`src/rtl/player_looper.sv`:
```
// player_looper: sequences the sample player on the playback clock.
// Holds the player in restart while idle, releases it on start, and on each
// done either re-arms the player for another pass (one restart cycle) or
// returns to idle once the programmed number of passes has completed.
// loops == 0 at the start edge means replay until stop or reset.
// Every output is a register; out carries idle_value whenever nothing plays.
module player_looper #(
    parameter int outputBits = 32,
    parameter int loopBits   = 16
) (
    input  logic                  r_clk,
    input  logic                  r_reset_n,
    input  logic                  start,
    input  logic                  stop,
    input  logic [loopBits-1:0]   loops,
    input  logic [outputBits-1:0] idle_value,
    input  logic [outputBits-1:0] invert,
    output logic                  p_reset_n,
    input  logic [outputBits-1:0] p_out,
    input  logic                  p_done,
    output logic [outputBits-1:0] out,
    output logic                  active,
    output logic [loopBits-1:0]   loop_count,
    output logic                  finished
);

    typedef enum logic [1:0] {
        ST_IDLE    = 2'd0,
        ST_PLAY    = 2'd1,
        ST_RESTART = 2'd2
    } state_t;

    state_t                  state_q, state_d;
    logic [loopBits-1:0]     loops_l_q, loops_l_d;
    logic [loopBits-1:0]     loop_count_q, loop_count_d;
    logic [loopBits-1:0]     pass_n;
    logic                    finished_q, finished_d;
    logic                    p_reset_n_q, p_reset_n_d;
    logic                    active_q, active_d;
    logic [outputBits-1:0]   out_q, out_d;

    // Next-state, pass counting and registered-output decode.
    always_comb begin
        state_d      = state_q;
        loops_l_d    = loops_l_q;
        loop_count_d = loop_count_q;
        finished_d   = 1'b0;
        // Pass number that a done in PLAY would complete; wraps naturally.
        pass_n       = loop_count_q + loopBits'(1);

        case (state_q)
            ST_IDLE: begin
                // stop beats a simultaneous start.
                if (start && !stop) begin
                    state_d      = ST_PLAY;
                    loops_l_d    = loops;
                    loop_count_d = '0;
                end
            end
            ST_PLAY: begin
                // stop beats a simultaneous done: no finished pulse.
                if (stop) begin
                    state_d = ST_IDLE;
                end else if (p_done) begin
                    loop_count_d = pass_n;
                    if ((loops_l_q != '0) && (pass_n == loops_l_q)) begin
                        state_d    = ST_IDLE;
                        finished_d = 1'b1;
                    end else begin
                        state_d = ST_RESTART;
                    end
                end
            end
            ST_RESTART: begin
                // One cycle of player reset so p_done is clear on PLAY entry.
                if (stop) begin
                    state_d = ST_IDLE;
                end else begin
                    state_d = ST_PLAY;
                end
            end
            default: begin
                state_d = ST_IDLE;
            end
        endcase

        // Outputs are registered from the state being entered, so they line
        // up with the state register after the edge.
        p_reset_n_d = (state_d == ST_PLAY);
        active_d    = (state_d != ST_IDLE);
        out_d       = active_d ? (p_out ^ invert) : idle_value;
    end

    // State and output registers with synchronous active-low reset.
    always_ff @(posedge r_clk) begin
        if (!r_reset_n) begin
            state_q      <= ST_IDLE;
            loops_l_q    <= '0;
            loop_count_q <= '0;
            finished_q   <= 1'b0;
            p_reset_n_q  <= 1'b0;
            active_q     <= 1'b0;
            out_q        <= '0;
        end else begin
            state_q      <= state_d;
            loops_l_q    <= loops_l_d;
            loop_count_q <= loop_count_d;
            finished_q   <= finished_d;
            p_reset_n_q  <= p_reset_n_d;
            active_q     <= active_d;
            out_q        <= out_d;
        end
    end

    assign p_reset_n  = p_reset_n_q;
    assign active     = active_q;
    assign out        = out_q;
    assign loop_count = loop_count_q;
    assign finished   = finished_q;

endmodule

```
`config.mk`:
```
export PLATFORM = asap7
export DESIGN_NAME = player_looper
export DESIGN_NICKNAME = d
export VERILOG_FILES = /design/src/rtl/player_looper.sv
export SDC_FILE = /design/constraint.sdc
export NUM_CORES = 1
export LEC_CHECK = 0
export BUFFER_PORTS_ARGS = -buffer_cell BUFx2_ASAP7_75t_R
export CAP_MARGIN = 20
export CORE_ASPECT_RATIO = 1.5
export CORE_MARGIN = 1.2
export CORE_UTILIZATION = 55
export CORNER = BC
export DETAILED_ROUTE_END_ITERATION = 8
export PLACE_DENSITY = 0.87
export SYNTH_ARGS = -nofsm -noshare
export SYNTH_HDL_FRONTEND = slang
export SYNTH_SLANG_ARGS = --single-unit
```
`constraint.sdc`:
```
# times in ps, capacitances in fF
create_clock -name r_clk -period 860 [get_ports r_clk]
set_input_delay 258 -clock r_clk [delete_from_list [all_inputs] [get_ports r_clk]]
set_output_delay 258 -clock r_clk [all_outputs]
set_load 1 [all_outputs]
```
==> impl_metrics.tcl, run 1 <==
set metrics [dict create \
    grt_use_m3_pct 21.2 \
    drcViolationCount 0 \
    cp_cell_sequence "BUFx2 > INVx1 > OR4x1 > NAND2x1 > OA21x2 > NOR2x1 > OA21x2" \
    crit_slowest_cell "OR4x1" \
    gp_congestion 0.601 \
    path_common_cell "OA21x2" \
    ys_ff_latch 68 \
    hold_class "reg2reg" \
    synth_top_area_share_pct 33.9 \
    busiest_layer "M3" \
    postCtsSetupBuffers 0 \
    drive_gt1_share_pct 52.5 \
    synth_area_um2 58.5 \
    clock_sinks 68 \
    status "completed" \
    r2r-start "loop_count[1]" \
    rows 46 \
    die_h_um 15.0 \
    fin_tns_setup_ps 0 \
    routed_wl_um 1350 \
    final_common_cell "BUFx2" \
    path_clk_slew_ps 16 \
    r2r_end "out[0]" \
    cts_root_buf "BUFx4" \
    syn_to_final_growth_pct 22.8 \
    vias 4525 \
    cpPeakStageDelay_ps 102 \
    layout_min_cycle_time_ps 451 \
    synth_nets 573 \
    nets 721 \
    ir_drop_mv 1.38 \
    critPathKind "in2reg" \
    synthTopCellsByArea "DFFHQNx1 (34%), XNOR2x2 (12%), OA211x2 (10%)" \
    clkLatencyLatePin_ps 47 \
    worst_slack_ps 409 \
    ios 168 \
    yosysWarningCount 1 \
    seq_area_frac_synth_pct 33.9 \
    m4_usage_pct 7.39 \
    grt_max_degree 65 \
    regToRegSetupSlack_ps 426 \
    worstMarginPinSlew_ps 223 \
    powerDensity_mw_per_mm2 4000 \
    p_leak_uw 0.0462 \
    grt_usage_pct 10.1 \
    cts.htree.levels 3 \
    core_area_um2 104 \
    slew_headroom_pct 30.3 \
    grt_pass1_wl_um 2090 \
    fin_skew_ps 3.36 \
    ff2ff_path_depth 8 \
    cts_tree "done" \
    grt_overflow 0 \
    grt_pass1_vias 4549 \
    cts.repair.resized 0 \
    hold_violations 0 \
    setup_viol 0 \
    first_iter_violations 127 \
    holdPathEnd "loop_count[14]" \
    vias_per_cell 6.46 \
    start_kind "primary input" \
    fp.dieW_um 10.8 \
    syn-instance-count 456 \
    crit_path_end_kind "register" \
    ctsHoldBuffers 0 \
    final_core_util_pct 69.1 \
    m2_usage_pct 15.5 \
    clk_path_buf_depth 2 \
    drtPass1Iterations 4 \
    most-common-layout-cells "BUFx2 (168), DFFHQNx1 (68), INVx1 (63)" \
    rsz0062_at_grt "no" \
    place_ws_ps 358 \
    max-cap-violations 0 \
    initial_utilization_pct 56.3 \
    worst_hold_startpoint "loop_count[14]" \
    antenna_cells 0 \
    drt.antenna.violating_nets 0 \
    synthDistinctLibCells 31 \
    cp_data_required_time_ps 903 \
    synth_area_per_cell_um2 0.128 \
    min_period_over_period_pct 52.4 \
    cp_max_fo 36 \
    place_hpwl_um 1090 \
    wl_per_cell_um 1.92 \
    finalMaxSlewViolations 0 \
    portBuffers 167 \
    min_path_cells 2 \
    yosysTopAreaCell "DFFHQNx1" \
    dieArea_um2 163 \
    fmax_mhz 2220 \
    cts_made_buffers 9 \
    arrival_ps 494 \
]
[flip-flops by register name (all words and copies together), names as in the netlist]
register and count:
loop_count 16, active 1, out 32, state_q 1
p_reset_n 1, loops_l_q 16, finished 1
[synthesized netlist by cell type, drive strengths merged]
master,n
XOR2,9
OA31,1
AND2,15
AOI211,1
NOR2,9
NAND3,1
BUF,30
OA21,8
OAI21,2
OAI22,1
AO32,6
AND4,7
XNOR2,45
OR3,19
AOI21,7
OR2,8
DFFHQN,68
AO22,1
OR5,9
OR4,8
OA211,50
NAND2,61
INV,63
AND5,1
AO21,15
AND3,11
[worst max-delay path by stage]
stage	start	endpoint	slack [ps]
final	start	loop_count[6]	409
after global routing	start	loop_count[6]	406
after CTS	start	loop_count[6]	411
after detailed placement	start	loop_count[6]	358
after global placement	start	loop_count[6]	364
after floorplan	start	out[0]	467
[metrics by stage]
step | power [uW] | std cells | hold WS [ps] | cell area, um2
floorplan | 182 | 456 | 51.4 | 58.5
global placement | 201 | 685 | 53.9 | 70.1
detailed placement | 202 | 685 | 54.5 | 70.1
CTS | 289 | 700 | 54.8 | 71.9
global route | 295 | 700 | 57.5 | 71.9
finish | 288 | 700 | 55.1 | 71.9
[power by group]
group / internal, uW / switching (uW) / total (uW)
registers: 127 / 4.49 / 131
logic: 41.1 / 25.3 / 66.4
clock network: 46.4 / 43.7 / 90.1
total: 214 / 73.5 / 288
[kinds of logic after synthesis]
group / Yosys count / share of synthesized area (%)
compound gates: 92 / 17.7
xor+xnor: 54 / 14.8
buf+inv: 93 / 10.3
flops: 68 / 33.9
simple gates: 149 / 23.3
[critical path, delay by kind of cell]
| kind | cells | cell delay [ps] |
|---|---|---|
| AND/OR/NAND/NOR | 3 | 169 |
| AO/OA/AOI/OAI | 2 | 42 |
| buffers and inverters | 2 | 17 |
[routing by layer]
metal	share of wire, %	routed length, um	vias to the layer above
M7	0	0	-
M6	0	0	0
M5	8.2	111	0
M4	15	206	114
M3	49	664	361
M2	27	363	2228
M1	-	-	1822
[layout make-up]
cell class / instances / area, um2
fillers: 528 / 32.1
inverters: 63 / 2.76
clock buffers: 12 / 1.55
well taps: 92 / 2.68
multi-input cells: 295 / 32.7
flip-flops and latches: 68 / 19.8
repair buffers: 167 / 12.2
clock inverters: 3 / 0.219
(Power assumes the default switching activity.)
==> run 2, diff against run 1 <==
- CORE_UTILIZATION: 55 -> 46
- PLACE_DENSITY: 0.87 -> 0.78
- clock period: 860 -> 410 ps (I/O delays scaled with it)
==> run 2 against run 1 <==
Combinational power increased by 110%. First-iteration DRC count fell by 11%. Total power rose by 120%. Cell count rose by 2.0%. Utilization is 9.9 points lower. Sequential power up 110%. Flip-flop and latch count unchanged. Clock power up 140%. Via count shrank 0.88%. Die area up 16%. Register-to-register slack worse by 380 ps. Clock skew up 0.43 ps. Critical path type is now reg2reg. Largest cell class unchanged. Largest power group unchanged.
==> impl_metrics.tcl, run 2 (synthesis gave the netlist of run 1 again) <==
set metrics [dict create \
    p_int_uw 463 \
    max-cap-violations 0 \
    fmax_mhz 2720 \
    regToRegSetupSlack_ps 42 \
    rsz0062_at_grt "no" \
    r2r-start "loop_count[0]" \
    die_h_um 16.2 \
    fin_tns_setup_ps 0 \
    wl_m4_um 172 \
    m3_length_um 650 \
    most-common-layout-cells "BUFx2 (168), DFFHQNx1 (68), INVx1 (63)" \
    place_hpwl_um 1100 \
    cts.htree.levels 3 \
    setup_viol 0 \
    p_comb_share_pct 21.9 \
    fillers 678 \
    r2r_end "out[31]" \
    powerDensity_mw_per_mm2 8650 \
    antenna_cells 0 \
    largest_reg_flops 32 \
    cts_made_buffers 9 \
    grt_usage_pct 8.69 \
    cts.repair.resized 0 \
    clkLatencyLatePin_ps 48 \
    cts_root_buf "BUFx4" \
    seq_power_share_pct 43.6 \
    fin_skew_ps 3.79 \
    wl_per_cell_um 1.87 \
    p_leak_uw 0.0471 \
    grt_pass1_wl_um 2120 \
    final_common_cell "BUFx2" \
    dieArea_um2 188 \
    cp_data_required_time_ps 450 \
    wl_m2_um 405 \
    start_kind "register" \
    drtPass1Iterations 6 \
    drt.antenna.violating_nets 0 \
    postCtsSetupBuffers 0 \
    grt_max_degree 48 \
    layout_min_cycle_time_ps 368 \
    clock_sinks 68 \
    startpoint "loop_count[0]" \
    ctsHoldBuffers 0 \
    critPathKind "reg2reg" \
    hold_class "reg2reg" \
    setup.worst_path.end "out[31]" \
    syn_to_final_growth_pct 24.7 \
    crit_path_end_kind "register" \
    worstMarginPinSlew_ps 96.2 \
    vias 4485 \
    p_clk_share_pct 34.6 \
    slew_headroom_pct 70.0 \
    fp.dieW_um 11.6 \
    nets 726 \
    hold_violations 0 \
    hold-worst-slack_ps 55.0 \
    ios 168 \
    min_period_over_period_pct 89.7 \
    first_iter_violations 113 \
    arrival_ps 408 \
    drive_gt1_share_pct 52.9 \
    status "completed" \
    drcViolationCount 0 \
    routed_wl_um 1340 \
    initial_utilization_pct 47.5 \
    grt_overflow 0 \
    grt_pass1_vias 4518 \
    cts_tree "done" \
    power_switching_uw 168 \
    ff2ff_path_depth 9 \
    core_area_um2 123 \
    clk_path_buf_depth 2 \
    rows 50 \
    finalMaxSlewViolations 0 \
    gp_congestion 0.606 \
    vias_per_cell 6.28 \
    ir_drop_mv 2.02 \
    cp_max_fo 26 \
    path_clk_slew_ps 19 \
    switching_share_pct 26.6 \
    portBuffers 167 \
]
==> run 2: changes by cell type in the layout (fill, tap and decap cells not counted), sizes merged <==
| cell | previous run | this run |
|---|---|---|
| BUF | 179 | 184 |
| INV | 66 | 67 |
==> run 2: power by group through the flow <==
| stage | clock network (uW) | logic [uW] | registers (uW) |
|---|---|---|---|
| after floorplan | 0 | 101 | 282 |
| after global placement | 0 | 137 | 284 |
| after detailed placement | 0 | 138 | 284 |
| after CTS | 220 | 139 | 275 |
| after global routing | 228 | 145 | 275 |
| final | 218 | 138 | 275 |
==> run 2: critical path: stages (launching register included) <==
cell and delay [ps]:
DFFHQNx1 56, OR4x1 50, OR3x1 50, OR4x2 46
AO22x1 23, OR5x1 34, OA31x2 20, BUFx3 27
NAND2x1 18, OA211x2 21
==> run 2: area by class of cell <==
cell class / instances / area (um2) / share of cell area [%]
multi-input cells: 295 / 32.7 / 44.8
flip-flops and latches: 68 / 19.8 / 27.2
repair buffers: 172 / 12.7 / 17.4
well taps: 100 / 2.92 / 4.00
inverters: 63 / 2.76 / 3.78
clock buffers: 12 / 1.66 / 2.28
clock inverters: 4 / 0.452 / 0.620
==> run 2: worst min-delay path by stage <==
stage / start / endpoint / slack (ps) / depth (start not counted)
after detailed placement: loop_count[14] / loop_count[14] / 55 / 2
after global placement: loop_count[14] / loop_count[14] / 55 / 2
after global routing: loop_count[14] / loop_count[14] / 56 / 2
after CTS: loop_count[14] / loop_count[14] / 55 / 2
after floorplan: loop_count[14] / loop_count[14] / 51 / 2
final: loop_count[14] / loop_count[14] / 55 / 2
==> run 2: routing by layer <==
layer  GRT usage [%]  up-vias  part of all wire, %
M1                 -     1833                    -
M2              14.6     2264                   30
M3              17.9      295                   49
M4              5.35       93                   13
M5              4.72        0                  8.1
M6                 0        0                    0
M7                 0        -                    0
==> run 2: through the flow <==
stage          setup slack [ps]  total power, uW  cells  instance area, um2  utilization (%)
5_1_grt                    37.8              648    714                73.0             59.2
6_report                   42.0              631    714                73.0             59.2
2_1_floorplan              87.6              383    456                58.5                -
3_5_place_dp               45.8              422    698                70.8             57.5
4_1_cts                    49.2              634    714                73.0             59.2
3_3_place_gp               50.7              421    698                70.8             57.5
==> run 3, diff against run 2 <==
- GPL_ROUTABILITY_DRIVEN: default -> 0
- GPL_TIMING_DRIVEN: default -> 0
==> run 3 against run 2 <==
Global-route usage rose by 0.73 points. Register-to-register slack better by 21 ps. Clock skew decreased by 0.19 ps. Combinational power up 7%. Sequential power barely moved. First-iteration DRC count shrank 45%. Cell count rose by 3.2%. Total power up 6.9%.
==> impl_metrics.tcl, run 3 (synthesis gave the netlist of run 1 again) <==
set metrics [dict create \
    min_period_over_period_pct 84.6 \
    largest_reg_flops 32 \
    cts_tree "done" \
    cp_data_required_time_ps 449 \
    die_h_um 16.2 \
    worstMarginPinSlew_ps 54.7 \
    dieArea_um2 188 \
    nets 750 \
    vias 4673 \
    p_int_uw 510 \
    rows 50 \
    hold_violations 0 \
    hold-worst-slack_ps 54.4 \
    fillers 664 \
    core_area_um2 123 \
    grt_max_degree 13 \
    cts.htree.levels 3 \
    initial_utilization_pct 47.5 \
    clk_path_buf_depth 2 \
    setup_viol 0 \
    syn_to_final_growth_pct 29.9 \
    drive_gt1_share_pct 54.6 \
    status "completed" \
    start_kind "register" \
    fin_tns_setup_ps 0 \
    hold_class "reg2reg" \
    arrival_ps 386 \
    crit_path_end_kind "register" \
    finalMaxSlewViolations 0 \
    p_leak_uw 0.0507 \
    drt.antenna.violating_nets 0 \
    ir_drop_mv 3.10 \
    clkLatencyLatePin_ps 48 \
    powerDensity_mw_per_mm2 8870 \
    path_clk_slew_ps 19 \
    fin_cells 737 \
    ios 168 \
    layout_min_cycle_time_ps 347 \
    wl_m2_um 426 \
    clock_sinks 68 \
    wl_m4_um 185 \
    grt_usage_pct 9.42 \
    cp_max_fo 10 \
    switching_share_pct 24.4 \
    grt_pass1_wl_um 2280 \
    seq_power_share_pct 40.7 \
    grt_pass1_vias 4826 \
    place_inst 722 \
    multi_input_area_um2 32.7 \
    routed_wl_um 1450 \
    fin_skew_ps 3.59 \
    antenna_cells 0 \
    final_core_util_pct 61.7 \
    drcViolationCount 0 \
    power_uw 674 \
    vias_per_cell 6.34 \
    m3_length_um 740 \
    final_common_cell "BUFx2" \
    slew_headroom_pct 82.9 \
    place_hpwl_um 1230 \
    postCtsSetupBuffers 0 \
    rsz0062_at_grt "no" \
    p_clk_share_pct 37.3 \
    seqCellArea_um2 19.8 \
    cts_root_buf "BUFx4" \
    wl_per_cell_um 1.97 \
    most-common-layout-cells "BUFx2 (185), DFFHQNx1 (68), INVx1 (63)" \
    p_comb_share_pct 22.0 \
    max-cap-violations 0 \
    critPathKind "reg2reg" \
    ctsHoldBuffers 0 \
    grt_overflow 0 \
    drtPass1Iterations 3 \
    first_iter_violations 62 \
    fmax_mhz 2880 \
    cts.repair.resized 0 \
    fp.dieW_um 11.6 \
    portBuffers 166 \
    cts_made_buffers 9 \
    power_switching_uw 164 \
]
## run 3: changes by cell type in the layout (fill, tap and decap cells not counted)
cell / previous run / this run
INVx6: 3 / 0
INVx5: 1 / 2
BUFx6f: 1 / 3
BUFx12: 1 / 2
BUFx3: 4 / 3
BUFx4f: 0 / 1
BUFx2: 168 / 185
BUFx24: 1 / 2
BUFx12f: 0 / 4
## run 3: cell type report
| class | instances | share of cell area [%] |
|---|---|---|
| Buffer | 30 | 4.28 |
| Clock buffer | 13 | 2.97 |
| Clock inverter | 2 | 0.269 |
| Inverter | 63 | 3.63 |
| Multi-Input combinational cell | 295 | 43.0 |
| Sequential cell | 68 | 26.1 |
| Tap cell | 100 | 3.84 |
| Timing Repair Buffer | 166 | 15.9 |
## run 3: per-layer routing
layer / track usage (%) / vias up / part of all wire, %
M4: 5.75 / 101 / 13
M1: - / 1880 / -
M6: 0 / 0 / 0
M2: 15.2 / 2367 / 29
M5: 4.31 / 0 / 6.8
M3: 20.6 / 325 / 51
M7: 0 / - / 0
## run 3: critical path: stages (launching register included)
cell and delay (ps):
DFFHQNx1 54, OR5x1 36, BUFx2 23, OR5x1 47, AND3x1 18, OR5x1 30
OR5x1 38, OA31x2 22, BUFx12f 17, BUFx12f 17, NAND2x1 10, OA211x2 20
## run 3: through the flow
step           worst slack, ps  instance area [um2]
2_1_floorplan             87.6                 58.5
3_3_place_gp              66.5                 73.5
3_5_place_dp              68.3                 73.5
4_1_cts                   68.1                 76.0
5_1_grt                   57.5                 76.0
6_report                  63.0                 76.0
## run 3: path summary, 6_finish.rpt
check / endpoint / slack (ps) / startpoint / cells after the start
setup / recovery: out[7] / 63 / loop_count[3] / 11
hold reg to reg: loop_count[14] / 54 / loop_count[14] / 2
setup reg to reg: out[7] / 63 / loop_count[3] / 11
hold / removal: loop_count[14] / 54 / loop_count[14] / 2
## run 3: power groups by stage
stage	combinational (uW)	sequential, uW	clock [uW]
2_1_floorplan	101	282	0
3_3_place_gp	147	283	0
3_5_place_dp	148	283	0
4_1_cts	149	274	254
5_1_grt	154	275	261
6_report	148	274	252
